### config.mk
export PLATFORM = asap7
export DESIGN_NAME = fp_add_rr_scheduler
export DESIGN_NICKNAME = d
export VERILOG_FILES = /design/src/rtl/fp_add_rr_scheduler.sv
export SDC_FILE = /design/constraint.sdc
export NUM_CORES = 1
export LEC_CHECK = 0
export BUFFER_PORTS_ARGS = -buffer_cell BUFx2_ASAP7_75t_R
export CORE_MARGIN = 1
export CORE_UTILIZATION = 25
export CORNER = WC
export DETAILED_ROUTE_END_ITERATION = 12
export GPL_TIMING_DRIVEN = 0
export PLACE_DENSITY = 0.55
export SLEW_MARGIN = 10
export SYNTH_ARGS = -nofsm -noshare
export SYNTH_HDL_FRONTEND = slang
export SYNTH_SLANG_ARGS = --single-unit
### constraint.sdc
# times in ps, capacitances in fF
create_clock -name clk -period 670 [get_ports clk]
set_input_delay 33.5 -clock clk [delete_from_list [all_inputs] [get_ports clk]]
set_output_delay 33.5 -clock clk [all_outputs]
set_load 0.5 [all_outputs]
### src/rtl/fp_add_rr_scheduler.sv
// fp_add_rr_scheduler: round-robin arbiter sharing one pipelined FP adder among NUM_REQ requesters.
// Ports: clk/rst (async, active-low); hold stops new grants; req_vld/req_a/req_b in, req_rdy one-hot grant;
// add_vld/add_a/add_b to the adder, add_result/add_state back; rsp_vld/rsp_result/rsp_state one-hot
// response after ADD_LAT+2 cycles; busy while any tag is in flight.
// Optional FP_ADD_SCHED_PERF_EN adds perf_clr and per-requester saturating grant counters perf_grant_cnt.
module fp_add_rr_scheduler #(
  parameter int NUM_REQ = 4,
  parameter int ADD_LAT = 6,
  parameter int ID_W    = $clog2(NUM_REQ)
) (
  input  logic                        clk,
  input  logic                        rst,
  input  logic                        hold,
  input  logic [NUM_REQ-1:0]          req_vld,
  input  logic [NUM_REQ-1:0][31:0]    req_a,
  input  logic [NUM_REQ-1:0][31:0]    req_b,
  output logic [NUM_REQ-1:0]          req_rdy,
  output logic                        add_vld,
  output logic [31:0]                 add_a,
  output logic [31:0]                 add_b,
  input  logic [31:0]                 add_result,
  input  logic [1:0]                  add_state,
  output logic [NUM_REQ-1:0]          rsp_vld,
  output logic [31:0]                 rsp_result,
  output logic [1:0]                  rsp_state,
`ifdef FP_ADD_SCHED_PERF_EN
  input  logic                        perf_clr,
  output logic [NUM_REQ-1:0][15:0]    perf_grant_cnt,
`endif
  output logic                        busy
);
  logic [ID_W-1:0] ptr_q, ptr_d, gnt_id;
  logic found, xfer;
  logic add_vld_q, add_vld_d;
  logic [31:0] add_a_q, add_a_d, add_b_q, add_b_d;
  logic [ADD_LAT:0] tv_q, tv_d;
  logic [ADD_LAT:0][ID_W-1:0] tid_q, tid_d;
  logic [NUM_REQ-1:0] rsp_vld_q, rsp_vld_d;
  logic [31:0] rsp_result_q, rsp_result_d;
  logic [1:0] rsp_state_q, rsp_state_d;
  // Search starts at ptr and wraps, so the first valid requester at or after ptr wins.
  always_comb begin
    found = 1'b0;
    gnt_id = '0;
    for (int k = 0; k < NUM_REQ; k++) begin
      if (!found && req_vld[(int'(ptr_q) + k) % NUM_REQ]) begin
        found = 1'b1;
        gnt_id = ID_W'((int'(ptr_q) + k) % NUM_REQ);
      end
    end
    xfer = found & ~hold & rst;
    req_rdy = '0;
    req_rdy[gnt_id] = xfer;
  end
  always_comb begin
    ptr_d = xfer ? (gnt_id == ID_W'(NUM_REQ - 1) ? '0 : gnt_id + ID_W'(1)) : ptr_q;
    add_vld_d = xfer;
    add_a_d = xfer ? req_a[gnt_id] : add_a_q;
    add_b_d = xfer ? req_b[gnt_id] : add_b_q;
    tv_d = {tv_q[ADD_LAT-1:0], xfer};
    tid_d = {tid_q[ADD_LAT-1:0], gnt_id};
    rsp_vld_d = '0;
    rsp_vld_d[tid_q[ADD_LAT]] = tv_q[ADD_LAT];
    // The last tag stage lines up with the adder output, so both are captured together.
    rsp_result_d = tv_q[ADD_LAT] ? add_result : rsp_result_q;
    rsp_state_d = tv_q[ADD_LAT] ? add_state : rsp_state_q;
  end
  always_ff @(posedge clk or negedge rst) begin
    if (!rst) begin
      ptr_q <= '0;
      add_vld_q <= 1'b0;
      add_a_q <= '0;
      add_b_q <= '0;
      tv_q <= '0;
      tid_q <= '0;
      rsp_vld_q <= '0;
      rsp_result_q <= '0;
      rsp_state_q <= '0;
    end else begin
      ptr_q <= ptr_d;
      add_vld_q <= add_vld_d;
      add_a_q <= add_a_d;
      add_b_q <= add_b_d;
      tv_q <= tv_d;
      tid_q <= tid_d;
      rsp_vld_q <= rsp_vld_d;
      rsp_result_q <= rsp_result_d;
      rsp_state_q <= rsp_state_d;
    end
  end
  assign add_vld = add_vld_q;
  assign add_a = add_a_q;
  assign add_b = add_b_q;
  assign rsp_vld = rsp_vld_q;
  assign rsp_result = rsp_result_q;
  assign rsp_state = rsp_state_q;
  assign busy = |tv_q;
`ifdef FP_ADD_SCHED_PERF_EN
  logic [NUM_REQ-1:0][15:0] cnt_q, cnt_d;
  always_comb begin
    cnt_d = cnt_q;
    for (int i = 0; i < NUM_REQ; i++)
      cnt_d[i] = perf_clr ? '0 : (req_rdy[i] && cnt_q[i] != 16'hFFFF) ? cnt_q[i] + 16'd1 : cnt_q[i];
  end
  always_ff @(posedge clk or negedge rst) begin
    if (!rst) cnt_q <= '0;
    else cnt_q <= cnt_d;
  end
  assign perf_grant_cnt = cnt_q;
`endif
endmodule

After elaboration in Yosys (flattened, before gate mapping)
Index checks and enable logic that the tools add are counted.
{"block": "totals", "wordCells": 76, "output_inout_bits": 108, "regBits": 126}
{"block": "op_classes", "n_bitwise": 8, "add_sub_neg": 4, "eq_ne": 1, "order_cmp": 8, "n_reduce_logical": 12, "muxes": 28}
{"operator": "binary-select mux 32 bit (select 2 bit)", "count": 2}
{"operator": "two-way mux 32 bit", "count": 2}
{"operator": "two-way mux 1 bit", "count": 13}
{"operator": "< comparator 3 x 4 -> 1 bit (second input constant)", "count": 3}
{"operator": "two-way mux 2 bit", "count": 5}
{"operator": "< comparator 2 x 3 -> 1 bit (second input constant)", "count": 3}
{"operator": "AND 4 bit", "count": 2}
{"operator": "binary-select mux 1 bit (select 2 bit)", "count": 4}
{"operator": "OR reduction 7 bit", "count": 1}
{"operator": "OR reduction 2 bit", "count": 3}
{"operator": "logical AND 1 bit", "count": 5}
{"operator": "adder 2 x 1 -> 2 bit (second input constant)", "count": 2}
{"operator": "adder 2 bit (second input constant)", "count": 2}
{"operator": "demux 1 bit (select 2 bit)", "count": 2}
{"operator": ">= comparator 2 x 1 -> 1 bit (second input constant)", "count": 2}
{"operator": "AND 1 bit (first input constant)", "count": 3}
{"operator": "zero test 1 bit", "count": 3}
{"operator": "AND 1 bit", "count": 2}
{"operator": "== test 2 bit (second input constant)", "count": 1}
{"operator": "NOT 1 bit", "count": 1}

Longest topological paths before layout
Gate-level depths: netlist (run 1).
{"block": "depth", "ltp_word": 19, "ltp_mapped": 9}

Least setup slack after synthesis (run 1)
Ideal clock, no wire load.
{"block": "synth_path", "path_kind": "reg2reg", "startpoint": "reg ptr_q[1]", "endpoint": "reg add_a_q[0] (netlist: add_a[0])", "arrival_time_ps": 429.2, "required_time_ps": 637.6, "synth_period_minus_slack_ps": 461.6, "path_stages_with_launch": 10, "setup_slack_ps": 208.4, "setup_time_ps": 32.4, "cell_sequence": "DFFASRHQNx1 INVx1 NAND2x1 OA21x2 INVx1 BUFx3 BUFx5 AO21x1 OA211x2 BUFx6f"}
{"block": "synth_via", "elab_chain_cells": 14, "elab_cells_between_ends": 32}
{"element": "start: declaration", "line_no": "32", "rtl": "logic [ID_W-1:0] ptr_q, ptr_d, gnt_id;"}
{"element": "start signal: assignment", "line_no": "80", "rtl": "ptr_q <= ptr_d;"}
{"element": "adder 2 x 1 -> 2 bit or binary-select mux 1 bit (select 2 bit) (tied branches)", "line_no": "46, 48"}
{"element": "binary-select mux 1 bit (select 2 bit) or two-way mux 1 bit (tied branches)", "line_no": "46", "rtl": "if (!found && req_vld[(int'(ptr_q) + k) % NUM_REQ]) begin"}
{"element": "two-way mux 1 bit (implied by the code)", "line_no": "46"}
{"element": "two-way mux 1 bit (implied by the code) or zero test 1 bit (tied branches)", "line_no": "46"}
{"element": "logical AND 1 bit", "line_no": "46"}
{"element": "two-way mux 1 bit", "line_no": "46"}
{"element": "zero test 1 bit", "line_no": "46"}
{"element": "logical AND 1 bit", "line_no": "46"}
{"element": "two-way mux 1 bit", "line_no": "46"}
{"element": "zero test 1 bit", "line_no": "46"}
{"element": "logical AND 1 bit", "line_no": "46"}
{"element": "two-way mux 2 bit or two-way mux 1 bit (tied branches)", "line_no": "46"}
{"element": "binary-select mux 32 bit (select 2 bit) or AND 1 bit (tied branches)", "line_no": "58, 51"}
{"element": "two-way mux 32 bit (implied by the code) or AND 1 bit (tied branches)", "line_no": "58, 51"}
{"element": "end signal: assignment", "line_no": "72", "rtl": "add_a_q <= '0;"}
{"element": "end signal: assignment", "line_no": "82", "rtl": "add_a_q <= add_a_d;"}
{"element": "end: declaration", "line_no": "35", "rtl": "logic [31:0] add_a_q, add_a_d, add_b_q, add_b_d;"}
Parallel ways exist; a longest one is shown, timed or not. The select of a mux whose other input is x is not followed.
A chain may end at the register's enable or synchronous reset.

Worst setup path after layout (run 1)
{"block": "layout_path", "startpoint": "in rst", "endpoint": "out req_rdy[2]"}
{"block": "layout_via", "elab_chain_cells": 2}
{"element": "start: declaration", "line_no": "12", "rtl": "input logic rst,"}
{"element": "AND 1 bit", "line_no": "51", "rtl": "xfer = found & ~hold & rst;"}
{"element": "net add_vld_d", "line_no": "34", "rtl": "logic add_vld_q, add_vld_d;"}
{"element": "AND 4 bit (no line)"}
{"element": "end: declaration", "line_no": "17", "rtl": "output logic [NUM_REQ-1:0] req_rdy,"}
The timed path passes the listed nets, and every way through them passes these cells.

==> flow_summary.ini, run 1 <==
[status]
status = complete, no violations

[final_layout]
final_nets = 1843
antenna_cells = 0
drive_above_1_share = 0.5940
syn_to_final_growth_pct = 46.40
n_fill_cell = 2442
layout.cells.non_filler = 1721

[route]
wire_per_inst_um = 2.422
via_count = 11010
drt_pass1_iterations = 4
drc = 0
route.antenna.remaining_nets = 0
routed_wl_um = 4169
via_per_inst = 6.399
drtIter0Drc = 247

[setup_path]
end_kind = primary output
reg2reg_from = ptr_q[1]$_DFFE_PN0P_
cp_max_fo = 45
reg2reg_to = add_b[19]$_DFFE_PN0P_
critPathKind = in2out
cp.required_ps = 637
worst_setup_path_start_kind = primary input
cp-endpoint = req_rdy[2]
cp-startpoint = rst
worst-r2r-setup-slack_ps = 114
reg2reg_depth = 9
worstPathArrival_ps = 584

[clock_network]
h-tree-depth = 4
numCtsBuffers = 17
cts_root_buffer = BUFx8
cts_sinks = 125
clock_path_buffers = 2
worstSkewPairLatency_ps = 115
path_clk_slew_ps = 18
cts_tree = done

[floorplan]
die_w_um = 24.00
initial_core_util = 0.2523
pin_count = 405
num_rows = 81
die_area_sq_um = 575.9
fp.coreArea_sq_um = 479.5
die_y_um = 24.00

[synthesis]
ys_seq_area_frac = 0.3917
ys_ff_latch = 125
ys_types = 28
syn_area_sq_um = 121.0
ys_warn_count = 1
yosysTopAreaCellShare = 0.3917
syn_inst = 885
yosys-top-cells-area = DFFASRHQNx1 (39%), OA211x2 (12%), BUFx6f (8.2%)
synth.avg_cell_area_sq_um = 0.1367
yosys.area.top_type = DFFASRHQNx1

[pwr]
leakagePower_uw = 1.874
switching_power_uw = 339.7
vdd_drop_max_uv = 2960
power.density_mw_per_mm2 = 6132
switching_share = 0.3128
clkPwrFrac = 0.230
p_comb_frac = 0.501
p_int_uw = 744.4
seqPwrFrac = 0.269

[job]
cap_violations = 0

[sta]
rsz0062_at_grt = no
hold_viol = 0
finalCritPeriodShare = 0.9213
hold_slack_ps = 8.113
clock-skew-final_ps = 9.330
max-slew-margin-rel = 0.5656
max_freq_ghz = 1.620
worst_pin_slew_ps = 139.0
final-max-slew-violation-count = 0
fin_crit_ps = 617.3
setup_viol = 0

[global_routing]
grt_max_degree = 60
grt_usage = 0.08695
grt_pass1_wl_um = 6122
grt_pass1_vias = 10670
grt-ovfl-total = 0

[place]
numPortBuffers = 404
dp_hpwl_um = 3214
placed_cells = 1577
gp_congestion = 0.5546

[worst_hold_path]
worstHoldPathType = in2reg
## per-layer routing
layer / track usage / up-vias / routed length (um)
M7: 0 / - / 0
M6: 0 / 0 / 0
M5: 0.03703 / 0 / 257
M4: 0.04822 / 222 / 536
M3: 0.1621 / 810 / 1822
M2: 0.1828 / 5810 / 1554
M1: - / 4171 / -
## cells in the final DEF, fill, tap and decap left out, drive strengths merged, types with 2 or more instances in the layout
cell and n:
DFFASRHQN 125, TIEHI 125, AO221 66, OA21 3, INV 142, AO21 99, NAND2 67, AND2 98
OA211 128, AND3 8, AND4 2, OR2 3, AOI221 2, BUF 681
## logic make-up (layout without fill, tap and decap cells)
kind of cell | after synthesis | count (layout) | synth area share
compound gates | 302 | 302 | 0.2854
xor+xnor | 1 | 1 | 0.001326
buf+inv | 274 | 824 | 0.1875
flops | 125 | 125 | 0.3917
other cells | 1 | 125 | 0.0003616
simple gates | 182 | 182 | 0.1337
## metrics by stage
stage / utilization / total power (uW) / area (sq um) / setup WS, ps / setup TNS [ps]
floorplan: - / 681.5 / 126.4 / 208.4 / 0
global placement: 0.3349 / 827.6 / 160.6 / -253.1 / -17108
detailed placement: 0.3369 / 829.4 / 161.5 / 120.1 / 0
CTS: 0.3686 / 1097 / 176.7 / 21.41 / 0
global route: 0.3694 / 1132 / 177.1 / 18.97 / 0
finish: 0.3694 / 1086 / 177.1 / 52.74 / 0
## cells in the mapped netlist
cell         instances
NOR2x1               1
XNOR2x2              1
AND4x1               2
AO211x2              1
BUFx4f               2
NAND2x1             67
TIEHIx1              1
OAI21x1              1
BUFx2               57
AOI221x1             2
NAND3x2              1
OR2x2                3
BUFx5                4
BUFx6f              68
OR4x1                1
AO21x1              99
BUFx3                3
AO22x1               1
BUFx12f              7
OA21x2               3
OA211x2            128
AOI21x1              1
INVx1              133
AND3x1               8
AND2x2              98
OR3x1                1
DFFASRHQNx1        125
AO221x1             66
## flip-flops by register name, summed over array words and instances, names as in the netlist
| name | cells |
|---|---|
| add_a | 32 |
| add_b | 32 |
| ptr_q | 2 |
| rsp_result | 32 |
| rsp_state | 2 |
| rsp_vld | 4 |
| tid_d | 12 |
| tid_q | 2 |
| tv_q | 7 |
## layout make-up
cell class	count	area, sq um	share of cell area
tap	162	4.724	0.02667
clock buffer	22	6.240	0.03524
buffer	141	16.87	0.09525
inverter	133	5.817	0.03285
tie	125	5.468	0.03087
timing repair buffer	518	38.59	0.2179
clock inverter	10	1.152	0.006504
multi-input combinational	485	50.86	0.2871
sequential	125	47.39	0.2676
## worst max-delay path: stages
cell,delay (ps)
BUFx2,24
BUFx2,28
BUFx2,27
BUFx2,28
BUFx8,52
BUFx24,53
NAND3x2,68
BUFx3,63
BUFx3,58
INVx1,37
AND3x1,34
BUFx2,30
## power by group through the flow
stage	registers, uW	clock network [uW]	logic (uW)
final	292	250	544
after global routing	296	262	573
after CTS	292	256	549
after detailed placement	294	0	535
after global placement	295	0	532
after floorplan	289	0	393
## worst min-delay path by stage
stage / start / to / slack, ps / depth (start not counted)
after floorplan: rst / add_a[0]$_DFFE_PN0P_ / 5 / 0
after global placement: add_result[9] / rsp_result[9]$_DFFE_PN0P_ / 68 / 2
after detailed placement: rst / rsp_result[10]$_DFFE_PN0P_ / 43 / 1
after CTS: add_result[1] / rsp_result[1]$_DFFE_PN0P_ / 0.4 / 4
after global routing: add_result[1] / rsp_result[1]$_DFFE_PN0P_ / 2 / 4
final: add_result[1] / rsp_result[1]$_DFFE_PN0P_ / 8 / 4
## what timing repair did
action                     CTS  global route
hold endpoints to repair   160            22
setup buffers                0             4
setup endpoints to repair    0             4
hold buffers               107             2
resized for setup            0             0
Note: power is estimated with default switching activity, not from simulation.
==> inputs of run 2 (changes only) <==
BUFFER_PORTS_ARGS = default   (was -buffer_cell BUFx2_ASAP7_75t_R)
DONT_BUFFER_PORTS = 1   (was default)
PLACE_DENSITY = 0.49   (was 0.55)
clock period = 550 ps   (was 670 ps; I/O delays follow)
==> run 2 against run 1 <==
Effect of this change:
- clock skew decreased by 1.4 ps
- combinational power increased by 10%
- register-to-register slack got worse by 87 ps
- first-iteration DRC count increased by 28%
- cell count decreased by 14%
- sequential power increased by 22%
- utilization decreased by 3.7 points
- sequential share of layout area increased by 3.0 points
- total power increased by 15%
- clock-buffer cell count decreased by 2
==> flow_summary.ini, run 2 (synthesis gave the netlist of run 1 again) <==
[status]
status = complete, no violations

[place]
dp_hpwl_um = 3006
place_ws_ps = -7.078
numPortBuffers = 0
gp_congestion = 0.5830

[clock_network]
numCtsBuffers = 17
cts_sinks = 125
cts_tree = done
cts_root_buffer = BUFx8
path_clk_slew_ps = 19
h-tree-depth = 4
clock_path_buffers = 2
worstSkewPairLatency_ps = 117

[sta]
tns_ps = 0
hold_viol = 0
rsz0062_at_grt = no
final-max-slew-violation-count = 0
hold_slack_ps = 9.896
clock-skew-final_ps = 7.909
setup_ws_ps = 26.84
setup_viol = 0
fin_crit_ps = 523.2
max_freq_ghz = 1.911
max-slew-margin-rel = 0.3772
finalCritPeriodShare = 0.9512
worst_pin_slew_ps = 199.3

[floorplan]
die_area_sq_um = 575.9
fp.coreArea_sq_um = 479.5
initial_core_util = 0.2523
pin_count = 405
num_rows = 81
die_w_um = 24.00
die_y_um = 24.00

[setup_path]
worstPathArrival_ps = 628
cp_top_family = compound AO/OA/AOI/OAI gates
worst-r2r-setup-slack_ps = 27
reg2reg_depth = 8
cp_common_cell = AO221x1
cp_slowest_cell = DFFASRHQNx1
cp.required_ps = 655
end_kind = flip-flop
timing.critical_path.cells = BUFx2 -> AND3x1 -> AO221x1 -> AO211x2 -> BUFx4f -> AO221x1 -> OA211x2 -> BUFx6f
worst_setup_path_start_kind = flip-flop
cp_slowest_stage_delay_ps = 116
reg2reg_from = ptr_q[1]$_DFFE_PN0P_
critPathKind = reg2reg
cp_max_fo = 10
reg2reg_to = add_b[11]$_DFFE_PN0P_
critPathBufInv = 3

[final_layout]
drive_above_1_share = 0.5227
syn_to_final_growth_pct = 31.65
layout_commonest_cell = BUFx2
multi_input_area_sq_um = 50.86
n_fill_cell = 2168
final-seq-area_sq_um = 47.39
final_cell_mix = BUFx2 (335), INVx1 (131), OA211x2 (128)
final_nets = 1607
antenna_cells = 0

[global_routing]
grt_usage = 0.08469
grt_pass1_vias = 9602
grt_pass1_wl_um = 5815
grt_max_degree = 84
grt-ovfl-total = 0

[worst_hold_path]
hold_depth = 4
worstHoldPathType = in2reg
whs_endpoint = tid_d[3]$_DFF_PN0_
min_from = req_vld[1]

[route]
routed_wl_um = 4128
wire_per_inst_um = 2.782
drt_pass1_iterations = 4
via_count = 10180
route.antenna.remaining_nets = 0
drc = 0
drtIter0Drc = 316
via_per_inst = 6.856

[pwr]
power.density_mw_per_mm2 = 7856
leakagePower_uw = 1.625
vdd_drop_max_uv = 3453

[job]
cap_violations = 0
run 2: cell count changes in the layout (fill, tap and decap cells not counted), moves of 2 or more:
| cell | delta |
|---|---|
| BUFx2 | -237 |
| BUFx24 | -2 |
| BUFx6f | +2 |
| INVx1 | -2 |
| INVx4 | +2 |
| INVx5 | -2 |
run 2: through the flow:
stage / instance area [sq um] / total power (uW) / std cells / utilization
3_3_place_gp: 131.1 / 913.1 / 1171 / 0.2735
6_report: 159.3 / 1251 / 1484 / 0.3321
2_1_floorplan: 126.4 / 829.9 / 1009 / -
5_1_grt: 159.3 / 1306 / 1484 / 0.3321
4_1_cts: 156.4 / 1256 / 1446 / 0.3261
3_5_place_dp: 131.1 / 914.0 / 1171 / 0.2735
run 2: layout make-up:
type                            instances  area share
Buffer                                141      0.1063
Clock buffer                           20     0.03699
Clock inverter                         11    0.007599
Inverter                              133     0.03680
Multi-Input combinational cell        485      0.3193
Sequential cell                       125      0.2975
Tap cell                              162     0.02966
Tie cell                              125     0.03433
Timing Repair Buffer                  282      0.1315
run 2: layer usage:
metal	GRT usage	up-vias	routed length [um]	part of all wire
M1	-	3698	-	-
M2	0.1724	5346	1468	0.36
M3	0.1546	893	1808	0.44
M4	0.05503	238	579	0.14
M5	0.03835	0	271	0.066
M6	0	0	0	0
M7	0	-	0	0
run 2: worst max path at each step:
stage                              start                    end  slack [ps]  cells after the start
global placement    ptr_q[1]$_DFFE_PN0P_  add_b[18]$_DFFE_PN0P_          -3                      9
finish              ptr_q[1]$_DFFE_PN0P_  add_b[11]$_DFFE_PN0P_          27                      8
detailed placement  ptr_q[1]$_DFFE_PN0P_  add_b[18]$_DFFE_PN0P_          -7                      9
CTS                 ptr_q[1]$_DFFE_PN0P_             req_rdy[1]           3                      7
floorplan           ptr_q[1]$_DFFE_PN0P_   add_a[0]$_DFFE_PN0P_          88                      9
global route        ptr_q[1]$_DFFE_PN0P_             req_rdy[0]           2                      6
run 2: repair_timing:
item / 4_1_cts / 5_1_grt
endpoints found under the hold margin: 224 / 33
pin swaps: 0 / 0
setup buffers: 2 / 5
hold buffers: 242 / 33
endpoints found under the setup margin: 8 / 2
run 2: report_power, final:
group	leakage, uW	switching (uW)	internal (uW)
sequential	0.310	48.9	307
clock	0.145	108	188
combinational	1.17	245	352
run 2: worst reg2reg max path: cells and delay by family, from the launching register on:
family,cells,stage delay [ps]
compound gates,4,237
buf+inv,3,135
flops,1,116
simple gates,1,25
==> inputs of run 3 (changes only) <==
CORE_UTILIZATION = 40   (was 25)
PLACE_DENSITY = 0.66   (was 0.49)
==> run 3 against run 2 <==
Effect of this change:
- sequential power about the same
- routed wire length shrank 12%
- clock power is 25% lower
- fmax shrank 1.6%
- critical path type unchanged
==> flow_summary.ini, run 3 (synthesis gave the netlist of run 1 again) <==
[pwr]
leakagePower_uw = 1.598
vdd_drop_max_uv = 2429
seqPwrFrac = 0.292
switching_share = 0.3265
p_int_uw = 818.3
power.density_mw_per_mm2 = 7732
switching_power_uw = 397.6
clkPwrFrac = 0.181
p_comb_frac = 0.526

[sta]
hold_viol = 0
max-slew-margin-rel = 0.6785
worst_pin_slew_ps = 102.9
max_freq_ghz = 1.882
tns_ps = 0
finalCritPeriodShare = 0.9662
clock-skew-final_ps = 8.192
setup_viol = 0
fin_crit_ps = 531.4
final-max-slew-violation-count = 0
rsz0062_at_grt = no
setup_ws_ps = 18.59

[final_layout]
drive_above_1_share = 0.5241
antenna_cells = 0
design_area_sq_um = 157.5
final_nets = 1610
final_cell_mix = BUFx2 (335), INVx1 (131), OA211x2 (128)
syn_to_final_growth_pct = 30.17
final_core_util = 0.5257
layout.cells.non_filler = 1454
layout_commonest_cell = BUFx2

[clock_network]
h-tree-depth = 4
path_clk_slew_ps = 24
cts_tree = done
numCtsBuffers = 17
cts_root_buffer = BUFx4
clock_path_buffers = 2
cts_sinks = 125
worstSkewPairLatency_ps = 123

[route]
wl_m2_um = 1135
routed_wl_um = 3629
drc = 0
wl_m3_um = 1633
via_count = 10460
drt_pass1_iterations = 5
route.antenna.remaining_nets = 0
drtIter0Drc = 348
wl_m4_um = 562
via_per_inst = 7.191
wire_per_inst_um = 2.496

[job]
cap_violations = 0

[floorplan]
fp.coreArea_sq_um = 299.5
pin_count = 405
initial_core_util = 0.4039
die_area_sq_um = 376.0
die_y_um = 19.39
die_w_um = 19.39
num_rows = 64

[global_routing]
grt_usage = 0.1084
grt-ovfl-total = 0
grt_pass1_wl_um = 5101
grt_pass1_vias = 9415
grt_max_degree = 126

[place]
gp_congestion = 0.6288
place_ws_ps = 22.46
numPortBuffers = 0
dp_hpwl_um = 2522
post_dp_cell_area_sq_um = 130.1
placed_cells = 1137

[setup_path]
cp.required_ps = 663
critPathKind = reg2reg
cp_max_fo = 10
worstPathArrival_ps = 644
worst-r2r-setup-slack_ps = 19
cp-endpoint = add_b[11]$_DFFE_PN0P_
worst_setup_path_start_kind = flip-flop
reg2reg_to = add_b[11]$_DFFE_PN0P_
end_kind = flip-flop
cp-startpoint = ptr_q[1]$_DFFE_PN0P_
reg2reg_from = ptr_q[1]$_DFFE_PN0P_
reg2reg_depth = 9

[worst_hold_path]
worstHoldPathType = in2reg

[status]
status = complete, no violations
[run 3: worst min path at each step]
stage                   startpoint                         end  cells after the start
floorplan                      rst        add_a[0]$_DFFE_PN0P_                      0
global placement               rst  rsp_result[10]$_DFFE_PN0P_                      0
detailed placement             rst  rsp_result[10]$_DFFE_PN0P_                      0
CTS                 add_result[15]  rsp_result[15]$_DFFE_PN0P_                      3
global route        add_result[19]  rsp_result[19]$_DFFE_PN0P_                      5
finish              add_result[10]  rsp_result[10]$_DFFE_PN0P_                      5
[run 3: cell type report]
class / instances / area (sq um)
Multi-Input combinational cell: 486 / 51.09
Timing Repair Buffer: 284 / 21.72
Clock buffer: 19 / 3.747
Fill cell: 1496 / 142.1
Sequential cell: 125 / 47.39
Tap cell: 128 / 3.732
Clock inverter: 13 / 1.531
Tie cell: 125 / 5.468
Inverter: 133 / 5.861
Buffer: 141 / 16.93
[run 3: what timing repair did]
item,4_1_cts,5_1_grt
hold endpoints to repair,224,51
hold buffers,235,40
gates cloned,0,1
setup buffers,1,6
endpoints found under the setup margin,4,23
[run 3: worst max-delay path, cell delays in order (launching register included)]
cell and delay (ps):
DFFASRHQNx1 115, BUFx3 49, AND3x1 25, AO221x1 63
AO211x2 63, BUFx4f 46, AO221x1 47, OA211x2 53
BUFx2 32, BUFx6f 24
[run 3: through the flow]
step                hold WS (ps)  total power, uW
finish                     11.26             1218
global route               2.964             1261
CTS                       -44.79             1205
detailed placement         3.620            899.7
global placement           3.748            896.6
floorplan                -0.7478            829.9
[run 3: per-layer routing]
layer / share of wire / vias to the layer above / track usage
M7: 0 / - / 0
M5: 0.082 / 4 / 0.05319
M2: 0.31 / 5444 / 0.2150
M4: 0.15 / 272 / 0.06209
M1: - / 3708 / -
M6: 0.00028 / 0 / 0
M3: 0.45 / 1028 / 0.2054
[run 3: power groups by stage]
stage	clock (uW)	combinational, uW	sequential, uW
floorplan	0	478	352
global placement	0	538	358
detailed placement	0	541	359
CTS	225	625	355
global route	232	668	360
finish	221	641	356
